--- src/rtl/axi_read_arbiter.sv ---
// AXI read arbiter: shares one AXI AR/R channel between the instruction
// and data caches with round-robin grant and one read outstanding.
module axi_read_arbiter (
    input  logic        clk,
    input  logic        rst,

    input  logic [31:0] i_araddr,
    input  logic [7:0]  i_arlen,
    input  logic        i_arvalid,
    output logic        i_arready,
    output logic [31:0] i_rdata,
    output logic        i_rlast,
    output logic        i_rvalid,
    input  logic        i_rready,

    input  logic [31:0] d_araddr,
    input  logic [7:0]  d_arlen,
    input  logic        d_arvalid,
    output logic        d_arready,
    output logic [31:0] d_rdata,
    output logic        d_rlast,
    output logic        d_rvalid,
    input  logic        d_rready,

    output logic [31:0] m_araddr,
    output logic [7:0]  m_arlen,
    output logic [3:0]  m_arid,
    output logic        m_arvalid,
    input  logic        m_arready,

    input  logic [31:0] m_rdata,
    input  logic [3:0]  m_rid,
    input  logic        m_rlast,
    input  logic        m_rvalid,
    output logic        m_rready,

    output logic        rd_err
);

    typedef enum logic [1:0] {IDLE, ADDR, DATA} state_t;

    state_t      state;
    logic        gnt_d;
    logic        last_d;
    logic [31:0] lat_addr;
    logic [7:0]  lat_len;
    logic [7:0]  beat_cnt;

    logic        win_d;
    logic        in_addr;
    logic        in_data;
    logic        beat_fire;
    logic [3:0]  issued_id;
    logic        id_bad;
    logic        last_early;
    logic        last_missing;

    // On a tie the side that did not win last time gets the bus.
    assign win_d = d_arvalid && (!i_arvalid || !last_d);

    assign in_addr   = (state == ADDR);
    assign in_data   = (state == DATA);
    assign issued_id = {3'b000, gnt_d};

    assign m_arvalid = in_addr;
    assign m_araddr  = lat_addr;
    assign m_arlen   = lat_len;
    assign m_arid    = issued_id;

    assign i_arready = in_addr && !gnt_d && m_arready;
    assign d_arready = in_addr && gnt_d && m_arready;

    assign m_rready = in_data && (gnt_d ? d_rready : i_rready);

    assign i_rdata  = m_rdata;
    assign d_rdata  = m_rdata;
    assign i_rvalid = in_data && !gnt_d && m_rvalid;
    assign d_rvalid = in_data && gnt_d && m_rvalid;
    assign i_rlast  = in_data && !gnt_d && m_rlast;
    assign d_rlast  = in_data && gnt_d && m_rlast;

    assign beat_fire    = in_data && m_rvalid && m_rready;
    assign id_bad       = (m_rid != issued_id);
    assign last_early   = m_rlast && (beat_cnt != lat_len);
    assign last_missing = !m_rlast && (beat_cnt == lat_len);

    always_ff @(posedge clk or negedge rst) begin
        if (!rst) begin
            state    <= IDLE;
            gnt_d    <= 1'b0;
            last_d   <= 1'b0;
            lat_addr <= 32'd0;
            lat_len  <= 8'd0;
            beat_cnt <= 8'd0;
            rd_err   <= 1'b0;
        end else begin
            unique case (state)
                IDLE: begin
                    if (i_arvalid || d_arvalid) begin
                        gnt_d    <= win_d;
                        lat_addr <= win_d ? d_araddr : i_araddr;
                        lat_len  <= win_d ? d_arlen : i_arlen;
                        state    <= ADDR;
                    end
                end
                ADDR: begin
                    if (m_arready) begin
                        beat_cnt <= 8'd0;
                        state    <= DATA;
                    end
                end
                DATA: begin
                    if (beat_fire) begin
                        beat_cnt <= beat_cnt + 8'd1;
                        if (id_bad || last_early || last_missing)
                            rd_err <= 1'b1;
                        if (m_rlast) begin
                            last_d <= gnt_d;
                            state  <= IDLE;
                        end
                    end
                end
                default: state <= IDLE;
            endcase
        end
    end

endmodule

--- config.mk ---
export PLATFORM = ihp-sg13g2
export DESIGN_NAME = axi_read_arbiter
export DESIGN_NICKNAME = d
export VERILOG_FILES = /design/src/rtl/axi_read_arbiter.sv
export SDC_FILE = /design/constraint.sdc
export NUM_CORES = 1
export LEC_CHECK = 0
export BUFFER_PORTS_ARGS = -buffer_cell sg13g2_buf_4
export CAP_MARGIN = 25
export CORE_MARGIN = 30
export CORE_UTILIZATION = 47
export DETAILED_ROUTE_END_ITERATION = 10
export PLACE_DENSITY = 0.88
export SETUP_SLACK_MARGIN = 0.02
export SKIP_CTS_REPAIR_TIMING = 1
export SYNTH_ARGS = -nofsm -noshare
export SYNTH_HDL_FRONTEND = slang
export SYNTH_SLANG_ARGS = --single-unit
export TNS_END_PERCENT = 5
--- constraint.sdc ---
create_clock -name clk -period 3.4 [get_ports clk]
set_clock_uncertainty 0.15 [all_clocks]
set_input_delay 0.68 -clock clk [delete_from_list [all_inputs] [get_ports clk]]
set_output_delay 0.68 -clock clk [all_outputs]
set_load 0.1 [all_outputs]
After elaboration in Yosys (flattened, before gate mapping)
Index checks and enable logic that the tools add are counted.
{"block": "totals", "register_bits": 53}
{"block": "classes", "n_mux": 11, "n_reduce_logical": 31, "eq_ne": 9, "addsub": 1}
{"operator": "$mux 32", "count": 1}
{"operator": "$mux 8", "count": 3}
{"operator": "$logic_and 1x1->1", "count": 16}
{"operator": "$pmux 8 s2", "count": 1}
{"operator": "$reduce_and 3->1", "count": 3}
{"operator": "$add 8x1->8 const B", "count": 1}
{"operator": "$eq 8x8->1", "count": 1}
{"operator": "$mux 2", "count": 4}
{"operator": "$ne 8x8->1", "count": 1}
{"operator": "$ne 2x2->1 const B", "count": 3}
{"operator": "$pmux 2 s3", "count": 1}
{"operator": "$logic_not 1->1", "count": 4}
{"operator": "$logic_or 1x1->1", "count": 4}
{"operator": "$ne 4x1->1", "count": 1}
{"operator": "$reduce_and 4->1", "count": 1}
{"operator": "$eq 2x1->1 const B", "count": 1}
{"operator": "$eq 2x2->1 const B", "count": 1}
{"operator": "$logic_not 2->1", "count": 1}
{"operator": "$ne 2x1->1 const B", "count": 1}
{"operator": "$reduce_and 2->1", "count": 1}
{"operator": "$reduce_bool 2->1", "count": 1}
{"operator": "$mux 1", "count": 1}

Logic depth before layout (Yosys ltp)
Gate-level depths: netlist of the first run.
{"block": "depth", "depth_word": 5, "mapped_depth": 7}

Worst setup path before layout of the first run
Ideal clock, no wire load.
{"block": "synth_timing", "kind": "reg-to-output", "startpoint": "register state[0]", "endpoint": "output port d_arready", "stages_incl_launch_ff": 4, "slack_ns": 1.079, "t_required_ns": 2.570, "path_buffers": 0, "arrival_time_ns": 1.491, "path_cell_list": "dfrbpq_1 > nor2b_2 > nand2_2 > nor2_1"}
{"block": "synth_via", "elab_chain_len": 3}
{"element": "start: declaration", "line_no": "42", "rtl": "state_t state;"}
{"element": "start signal: assignment", "line_no": "89", "rtl": "state <= IDLE;"}
{"element": "start signal: assignment", "line_no": "103", "rtl": "state <= ADDR;"}
{"element": "start signal: assignment", "line_no": "109", "rtl": "state <= DATA;"}
{"element": "$eq 2x1->1", "line_no": "61", "rtl": "assign in_addr = (state == ADDR);"}
{"element": "named net m_arvalid", "line_no": "28", "rtl": "output logic m_arvalid,"}
{"element": "$logic_and 1x1->1 (2 in series)", "line_no": "71", "rtl": "assign d_arready = in_addr && gnt_d && m_arready;"}
{"element": "end: declaration", "line_no": "19", "rtl": "output logic d_arready,"}
The timed path passes the listed nets, and every way through them passes these cells.

Worst setup path in the final report of the first run
{"block": "layout_timing", "startpoint": "input port m_rvalid", "endpoint": "output port d_rvalid"}
{"block": "layout_via", "elab_chain_len": 1}
{"element": "start: declaration", "line_no": "34", "rtl": "input logic m_rvalid,"}
{"element": "$logic_and 1x1->1", "line_no": "78", "rtl": "assign d_rvalid = in_data && gnt_d && m_rvalid;"}
{"element": "end: declaration", "line_no": "22", "rtl": "output logic d_rvalid,"}
No other way between the ends.

==> flow_summary_export.csv, run 1 <==
group,metric,value,unit
timing,fin_crit,1990,ps
clock_network,htreeDepth,3,
synth,synth-compound-area-share,2.29,%
power_and_ir_drop,power_density,463,nW/um^2
final_layout,antennaDiodeCount,0,
synth,synthTopCellsByCount,"mux2_1 (84), buf_1 (69), dfrbpq_1 (53), xor2_1 (10)",
final_layout,finalNetCount,516,
timing,hold_viol_final,0,
setup_path,ff2ff_setup_slack,1890,ps
setup_path,crit_type,"in2out",
setup_path,reg2reg_depth,6,
drt,viasPerCell,5.54,
synth,synthSimpleGateAreaFrac,7.95,%
floorplanning,die_w,169,um
synth,yosys_most_used_dff,"dfrbpq_1",
synth,yosysWarnings,1,
power_and_ir_drop,combPwrFrac,53.9,%
timing,rsz0062_at_grt,"no",
hold_path,min-delay-start,"m_araddr[29]",
timing,setup_viol,0,
timing,finalCritPeriodShare,58.7,%
drt,dr.pass1.iters,4,
final_layout,syn_to_final_growth,30.2,%
hold_path,hold_class,"reg2reg",
synth,synth_xor_area_share,3.10,%
setup_path,timing.rr.start,"gnt_d",
final_layout,drive_gt1_share,40.3,%
timing,fmaxAchievable,0.501,GHz
power_and_ir_drop,peakVddDrop,3630,uV
clock_network,clock_latency,230,ps
synth,ys_types,34,
drt,wl_metal2,7.30,mm
timing,drv_fanout,0,
drt,drtIter0Drc,71,
grt,grt_max_degree,9,
clock_network,clockRootBuffer,"buf_4",
clock_network,max-clock-path-buffers,2,
drt,num_vias,2173,
synth,yosysTopAreaCell,"dfrbpq_1",
floorplanning,core,11500,um^2
floorplanning,die-height,169,um
place,dp_hpwl,11.8,mm
synth,syn_inst,295,
flow_run,timing.max_cap.violations,0,
clock_network,clock-sinks,53,
synth,yosysMostFrequentCell,"mux2_1",
synth,ys_top_cells_by_area,"dfrbpq_1 (46%), mux2_1 (27%), buf_1 (8.9%)",
timing,worstMarginPinSlew,236,ps
floorplanning,io-pin-count,242,
floorplanning,n_tap_cell,0,
place,gp_congestion,0.595,
drt,detail-route-antenna-nets,0,
drt,wire_per_inst,34.3,um
power_and_ir_drop,p_int,1.94,mW
power_and_ir_drop,p_leak,327,nW
setup_path,reg2reg_to,"beat_cnt[4]",
synth,synth.area.mux_share,27.5,%
synth,avgSynthCellArea,19.0,um^2
timing,drv_slew,0,
synth,seq_area_frac_synth,46.3,%
clock_network,cts_tree,"built",
grt,antenna_found_initial,0,
clock_network,cts.clk_slew.worst_paths,40,ps
drt,drc_errors,0,
power_and_ir_drop,p_total,3.38,mW
drt,wl_metal4,149,um
hold_path,worst_hold_path.endpoint,"m_araddr[29]",
setup_path,crit_fanout,3,
floorplanning,die_area,28700,um^2
run_status,status,"complete, no violations",
drt,wl_metal3,6.00,mm
setup_path,critPathCaptureType,"primary output",
grt,grtUsageTotal,6.39,%
grt,grt_pass1_vias,2508,
drt,drt-total-wl,13.5,mm
grt,grt-ovfl-total,0,
setup_path,cp_data_arrival_time,1160,ps
synth,synth_comb_area_leader,"multiplexers",
floorplanning,initial_core_util,48.7,%
place,numPortBuffers,142,
power_and_ir_drop,p_seq_share,39.5,%
timing,setup_tns,0,ps
floorplanning,rows,28,
power_and_ir_drop,switching_power,1.45,mW
power_and_ir_drop,clockPowerShare,6.6,%
hold_path,hold_depth,1,
grt,grt_pass1_wl,19.5,mm
synth,netlist.area_leader.share,46.3,%
setup_path,startpoint_type,"input port",
setup_path,cp.required,2570,ps
timing,max_slew_margin,90.6,%
synth,synth.cell_area,5610,um^2
synth,ys_ff_latch,53,
power_and_ir_drop,switching_share,42.7,%
clock_network,numCtsBuffers,9,
[worst max path at each step]
stage | from | to | slack [ps]
after floorplan | state[0] | d_arready | 1080
after global placement | m_rvalid | d_rvalid | 1440
after detailed placement | m_rvalid | d_rvalid | 1400
after CTS | m_rvalid | d_rvalid | 1390
after global routing | m_rvalid | d_rvalid | 1340
final | m_rvalid | d_rvalid | 1410
[metal layers]
layer	vias to the layer above	track usage (%)	part of all wire, %
Metal3	37	10.1	45
Metal4	0	0.329	1.1
Metal2	956	15.7	54
Metal1	1180	-	-
Metal5	-	0	0
[cell families after synthesis]
kind of cell	Yosys count
compound gates	12
xor+xnor	12
buf+inv	86
flops	53
mux	85
other cells	1
simple gates	46
[sequential cells by signal, indices dropped and copies added, names as in the netlist]
signal / cells
state: 2
beat_cnt: 8
last_d: 1
gnt_d: 1
rd_err: 1
m_arlen: 8
m_araddr: 32
[power by group through the flow]
stage	clock, mW	sequential [mW]	combinational, mW
global placement	0	1.35	1.83
floorplan	0	2.12	0.724
global route	0.255	1.36	1.90
finish	0.224	1.34	1.82
CTS	0.232	1.34	1.84
detailed placement	0	1.35	1.84
[critical path: stages]
cell and delay, ps:
buf_4 70, nand3b_1 130, nor2_1 90, buf_4 180
[cell usage in the layout, fill, tap and decap left out, drive strengths merged, types with 2 or more instances in the layout]
cell type  count
a22oi          2
xor2          10
buf          173
o21ai          5
nor2b          3
nor4           2
mux2          85
nand3          5
a21o           3
inv            8
nand2b         3
nor2           9
xnor2          2
tielo          3
nor3           5
nand2          6
and2           4
dfrbpq        53
and4           2
a21oi          2
nand4          4
[area by class of cell]
cell class	instances	area, um^2
Clock buffer	9	131
Timing Repair Buffer	164	2220
Multi-Input combinational cell	155	2290
Tie cell	3	21.8
Inverter	5	27.2
Sequential cell	53	2600
Fill cell	567	4230
Clock inverter	3	16.3
[per-stage QoR]
| stage | setup WS, ps | util (%) | hold slack, ps | instances | area (um^2) |
|---|---|---|---|---|---|
| after floorplan | 1080 | - | 148 | 297 | 5630 |
| after global routing | 1340 | 63.4 | 182 | 392 | 7310 |
| after global placement | 1440 | 62.1 | 163 | 380 | 7160 |
| final | 1410 | 63.4 | 172 | 392 | 7310 |
| after detailed placement | 1400 | 62.1 | 164 | 380 | 7160 |
| after CTS | 1390 | 63.4 | 176 | 392 | 7310 |
Power figures use the tool's default switching activity.
==> inputs of run 2 (changes only) <==
- ABC_AREA: default -> 1
- CORE_UTILIZATION: 47 -> 43
- PLACE_DENSITY: 0.88 -> 0.82
- clock period: 3.4 -> 2.1 ns (I/O delays scaled with it)
==> flow_summary_export.csv, run 2 <==
group,metric,value,unit
hold_path,hold_depth,2,
power_and_ir_drop,p_seq_share,39.9,%
drt,wire_per_inst,30.8,um
synth,ys_ff_latch,53,
power_and_ir_drop,p_leak,370,nW
drt,wl_metal4,660,um
timing,fin_crit,1630,ps
synth,yosys_most_used_dff,"dfrbpq_1",
setup_path,timing.rr.start,"last_d",
setup_path,critPathCaptureType,"primary output",
drt,num_vias,2847,
final_layout,syn_to_final_growth,35.1,%
final_layout,design_area,7200,um^2
power_and_ir_drop,power_density,747,nW/um^2
timing,worstMarginPinSlew,246,ps
floorplanning,n_tap_cell,0,
final_layout,finalNetCount,623,
power_and_ir_drop,p_int,2.89,mW
timing,finalCritPeriodShare,77.6,%
timing,setup_viol,0,
timing,rsz0062_at_grt,"no",
timing,drv_slew,0,
drt,drt-total-wl,15.4,mm
setup_path,crit_type,"reg2out",
grt,grt_pass1_vias,2893,
synth,synth.cell_area,5330,um^2
place,gp_congestion,0.583,
final_layout,register_area,2600,um^2
setup_path,reg2reg_to,"m_araddr[2]",
synth,yosysMostFrequentCell,"buf_1",
synth,netlist.area_leader.share,48.7,%
final_layout,nFillCells,635,
synth,seq_area_frac_synth,48.7,%
final_layout,final_cell_mix,"buf_4 (151), nand2_1 (61), inv_1 (58)",
drt,drc_errors,0,
final_layout,multi_input_area,1800,um^2
synth,yosysWarnings,1,
floorplanning,core,12200,um^2
clock_network,clock-sinks,53,
hold_path,hold_class,"reg2reg",
power_and_ir_drop,switching_share,46.1,%
drt,viasPerCell,5.71,
synth,syn_inst,392,
power_and_ir_drop,clockPowerShare,7.1,%
final_layout,final_common_cell,"buf_4",
floorplanning,die_area,29400,um^2
drt,drtIter0Drc,211,
grt,antenna_found_initial,0,
place,placed_cell_area,7050,um^2
timing,hold_viol_final,0,
clock_network,htreeDepth,3,
place,dp_hpwl,13.4,mm
clock_network,cts_tree,"built",
timing,setup_tns,0,ps
synth,yosysTopAreaCell,"dfrbpq_1",
drt,dr.pass1.iters,4,
floorplanning,io-pin-count,242,
place,numPortBuffers,142,
drt,detail-route-antenna-nets,0,
clock_network,cts.clk_slew.worst_paths,50,ps
setup_path,cp.required,1530,ps
synth,ys_top_cells_by_area,"dfrbpq_1 (49%), buf_1 (11%), nand2_1 (8.3%)",
synth,synthTopCellsByCount,"buf_1 (84), nand2_1 (61), inv_1 (55), dfrbpq_1 (53), a21oi_1 (44)",
grt,grt-ovfl-total,0,
power_and_ir_drop,switching_power,2.48,mW
hold_path,min-delay-start,"rd_err",
clock_network,max-clock-path-buffers,2,
power_and_ir_drop,combPwrFrac,53.0,%
timing,fmaxAchievable,0.614,GHz
floorplanning,die_w,171,um
final_layout,fin_cells,499,
floorplanning,rows,29,
place,placedCellCount,487,
floorplanning,die-height,171,um
grt,grtUsageTotal,7.05,%
final_layout,largest_reg_flops,32,
power_and_ir_drop,peakVddDrop,10700,uV
setup_path,reg2reg_depth,7,
final_layout,antennaDiodeCount,0,
grt,grt_pass1_wl,22.1,mm
synth,avgSynthCellArea,13.6,um^2
run_status,status,"complete, no violations",
timing,drv_fanout,0,
grt,grt_max_degree,9,
clock_network,numCtsBuffers,9,
drt,wl_metal2,8.45,mm
flow_run,timing.max_cap.violations,0,
power_and_ir_drop,p_total,5.37,mW
final_layout,drive_gt1_share,32.3,%
drt,wl_metal3,6.28,mm
clock_network,clockRootBuffer,"buf_4",
timing,max_slew_margin,90.2,%
synth,ys_types,19,
setup_path,crit_fanout,8,
setup_path,startpoint_type,"flop",
setup_path,ff2ff_setup_slack,680,ps
clock_network,clock_latency,230,ps
floorplanning,initial_core_util,43.8,%
hold_path,worst_hold_path.endpoint,"rd_err",
setup_path,cp_data_arrival_time,1060,ps
-- run 2: cell families (layout without fill, tap and decap cells) --
family,after synthesis,after routing,synth area share [%]
xor gates and xnor gates,9,9,2.45
AOI/OAI and AO/OA,94,94,17.3
DFF,53,53,48.7
and+or+nand+nor,94,94,14.0
other,1,3,0.136
buffers and inverters,141,246,17.4
-- run 2: worst max-delay path: stages (launching register included) --
cell,delay (ps)
dfrbpq_1,290
inv_1,150
nor3_1,170
buf_4,220
-- run 2: power by group through the flow --
stage	sequential [mW]	clock (mW)	combinational, mW
2_1_floorplan	3.37	0	0.989
3_3_place_gp	2.15	0	2.81
3_5_place_dp	2.16	0	2.86
4_1_cts	2.15	0.395	2.86
5_1_grt	2.18	0.429	3.00
6_report	2.15	0.382	2.85
-- run 2: final cells by class --
cell class	count	share of cell area, %
clock buffers	9	1.81
clock inverters	3	0.227
inverters	56	4.26
multi-input cells	197	25.0
flip-flops and latches	53	36.1
tie cells	3	0.302
repair buffers	178	32.3
-- run 2: worst max path at each step --
stage	from	to	slack (ps)	depth (start not counted)
floorplan	state[1]	d_arready	90	5
global placement	i_arvalid	m_araddr[1]	510	8
detailed placement	i_arvalid	m_araddr[2]	370	8
CTS	gnt_d	d_rlast	460	3
global route	state[1]	d_arready	380	6
finish	gnt_d	d_rlast	470	3
-- run 2: metal layers --
| layer | vias to the layer above | global-route usage, % | part of all wire, % |
|---|---|---|---|
| Metal3 | 109 | 10.1 | 41 |
| Metal2 | 1279 | 18.8 | 55 |
| Metal5 | - | 0 | 0 |
| Metal1 | 1459 | - | - |
| Metal4 | 0 | 0.324 | 4.3 |
-- run 2: per-stage QoR --
stage                     utilization, %  worst slack (ps)  hold WS (ps)
after global routing                59.2               384           171
after CTS                           59.2               459           153
after floorplan                        -              86.3           132
after detailed placement            58.0               372           136
after global placement              58.0               511           128
final                               59.2               471           152
==> inputs of run 3 (changes only) <==
- ABC_AREA: 1 -> 0
- CORE_UTILIZATION: 43 -> 40
- PLACE_DENSITY: 0.82 -> 0.79
- clock period: 2.1 -> 1.45 ns (I/O delays scaled with it)
==> flow_summary_export.csv, run 3 (synthesis gave the netlist of run 1 again) <==
group,metric,value,unit
place,gp_congestion,0.575,
drt,drc_errors,0,
final_layout,multi_input_area,2300,um^2
floorplanning,die_w,178,um
power_and_ir_drop,clockPowerShare,6.8,%
hold_path,hold_depth,2,
power_and_ir_drop,switching_power,3.47,mW
floorplanning,die_area,31800,um^2
setup_path,startpoint_type,"flop",
clock_network,htreeDepth,3,
drt,num_vias,2267,
grt,grt_pass1_wl,20.0,mm
final_layout,drive_gt1_share,44.4,%
setup_path,cp_data_arrival_time,950,ps
floorplanning,die-height,178,um
power_and_ir_drop,p_int,4.66,mW
power_and_ir_drop,peakVddDrop,10900,uV
drt,drtIter0Drc,52,
setup_path,reg2reg_depth,6,
power_and_ir_drop,p_leak,463,nW
power_and_ir_drop,power_density,1080,nW/um^2
final_layout,antennaDiodeCount,0,
power_and_ir_drop,switching_share,42.7,%
clock_network,numCtsBuffers,9,
grt,grt_pass1_vias,2513,
power_and_ir_drop,p_seq_share,38.7,%
clock_network,clockRootBuffer,"buf_4",
setup_path,crit_fanout,4,
place,pre_cts_slack,10.6,ps
timing,fin_crit,1390,ps
final_layout,final_common_cell,"buf_4",
timing,worstMarginPinSlew,272,ps
final_layout,largest_reg_flops,32,
final_layout,register_area,2600,um^2
run_status,status,"complete, no violations",
grt,antenna_found_initial,0,
floorplanning,io-pin-count,242,
floorplanning,core,13800,um^2
drt,wire_per_inst,35.7,um
timing,hold_viol_final,0,
clock_network,cts.clk_slew.worst_paths,50,ps
setup_path,critPathCaptureType,"primary output",
timing,fmaxAchievable,0.719,GHz
timing,hold_ws,67.1,ps
final_layout,syn_to_final_growth,34.2,%
floorplanning,rows,31,
hold_path,hold_class,"in2reg",
grt,grt-ovfl-total,0,
drt,drt-total-wl,14.4,mm
final_layout,final_cell_mix,"buf_4 (151), mux2_1 (84), dfrbpq_1 (51)",
drt,dr.pass1.iters,4,
timing,finalCritPeriodShare,96.0,%
floorplanning,n_tap_cell,0,
place,dp_hpwl,12.5,mm
timing,drv_fanout,0,
floorplanning,initial_core_util,40.6,%
timing,setup_viol,0,
clock_network,clock-sinks,53,
setup_path,crit_type,"reg2out",
timing,layout_setup_ws,58.4,ps
final_layout,nFillCells,726,
flow_run,timing.max_cap.violations,0,
setup_path,cp.required,1010,ps
place,numPortBuffers,142,
power_and_ir_drop,combPwrFrac,54.6,%
grt,grtUsageTotal,5.91,%
drt,viasPerCell,5.63,
clock_network,max-clock-path-buffers,2,
drt,detail-route-antenna-nets,0,
grt,grt_max_degree,9,
timing,drv_slew,0,
clock_network,clock_latency,230,ps
final_layout,finalNetCount,527,
timing,max_slew_margin,89.1,%
clock_network,cts_tree,"built",
-- run 3: changes by cell type in the layout (fill, tap and decap cells not counted), moves of 17 or more --
cell / before / now
mux2_1: 0 / 84
a21oi_1: 44 / 1
nand2_1: 61 / 5
a22oi_1: 40 / 2
inv_1: 58 / 8
buf_1: 34 / 17
-- run 3: path summary, 6_finish.rpt --
| check | from | slack (ps) | endpoint |
|---|---|---|---|
| max | state[1] | 60 | d_rlast |
| min | m_arready | 70 | beat_cnt[7] |
| max reg2reg | state[0] | 170 | m_araddr[23] |
| min reg2reg | m_araddr[24] | 170 | m_araddr[24] |
| max in group asynchronous | rst | 740 | m_araddr[17] |
| min in group asynchronous | rst | 250 | beat_cnt[4] |
-- run 3: worst max-delay path, cell delays in order, from the launching register on --
cell and delay, ps:
dfrbpq_2 220, nor2b_2 150, nand2_1 100, nor2_1 110, buf_8 140
-- run 3: power by group through the flow --
| stage | logic [mW] | registers (mW) | clock network [mW] |
|---|---|---|---|
| 3_5_place_dp | 4.41 | 3.18 | 0 |
| 2_1_floorplan | 1.70 | 4.97 | 0 |
| 4_1_cts | 4.42 | 3.15 | 0.572 |
| 6_report | 4.44 | 3.14 | 0.550 |
| 5_1_grt | 4.59 | 3.21 | 0.620 |
| 3_3_place_gp | 4.38 | 3.15 | 0 |
-- run 3: layer usage --
| metal | up-vias | routed length (um) | GRT usage [%] |
|---|---|---|---|
| Metal3 | 39 | 5900 | 8.80 |
| Metal1 | 1198 | - | - |
| Metal4 | 0 | 225 | 0.396 |
| Metal2 | 1030 | 8260 | 15.2 |
| Metal5 | - | 0 | 0 |
-- run 3: per-stage QoR --
step                cell area, um^2  TNS (ps)  utilization [%]  power (mW)  std cells
floorplan                      5640      -645                -        6.68        297
global placement               7300         0             52.8        7.54        388
detailed placement             7310         0             52.8        7.58        389
CTS                            7460      -160             53.9        8.14        401
global route                   7530     -8.93             54.4        8.42        403
finish                         7530         0             54.4        8.13        403
-- run 3: final cells by class --
class | count | area share (%)
Sequential cell | 53 | 34.5
Inverter | 5 | 0.361
Tie cell | 3 | 0.289
Multi-Input combinational cell | 155 | 30.6
Timing Repair Buffer | 175 | 32.3
Clock buffer | 9 | 1.73
Clock inverter | 3 | 0.217
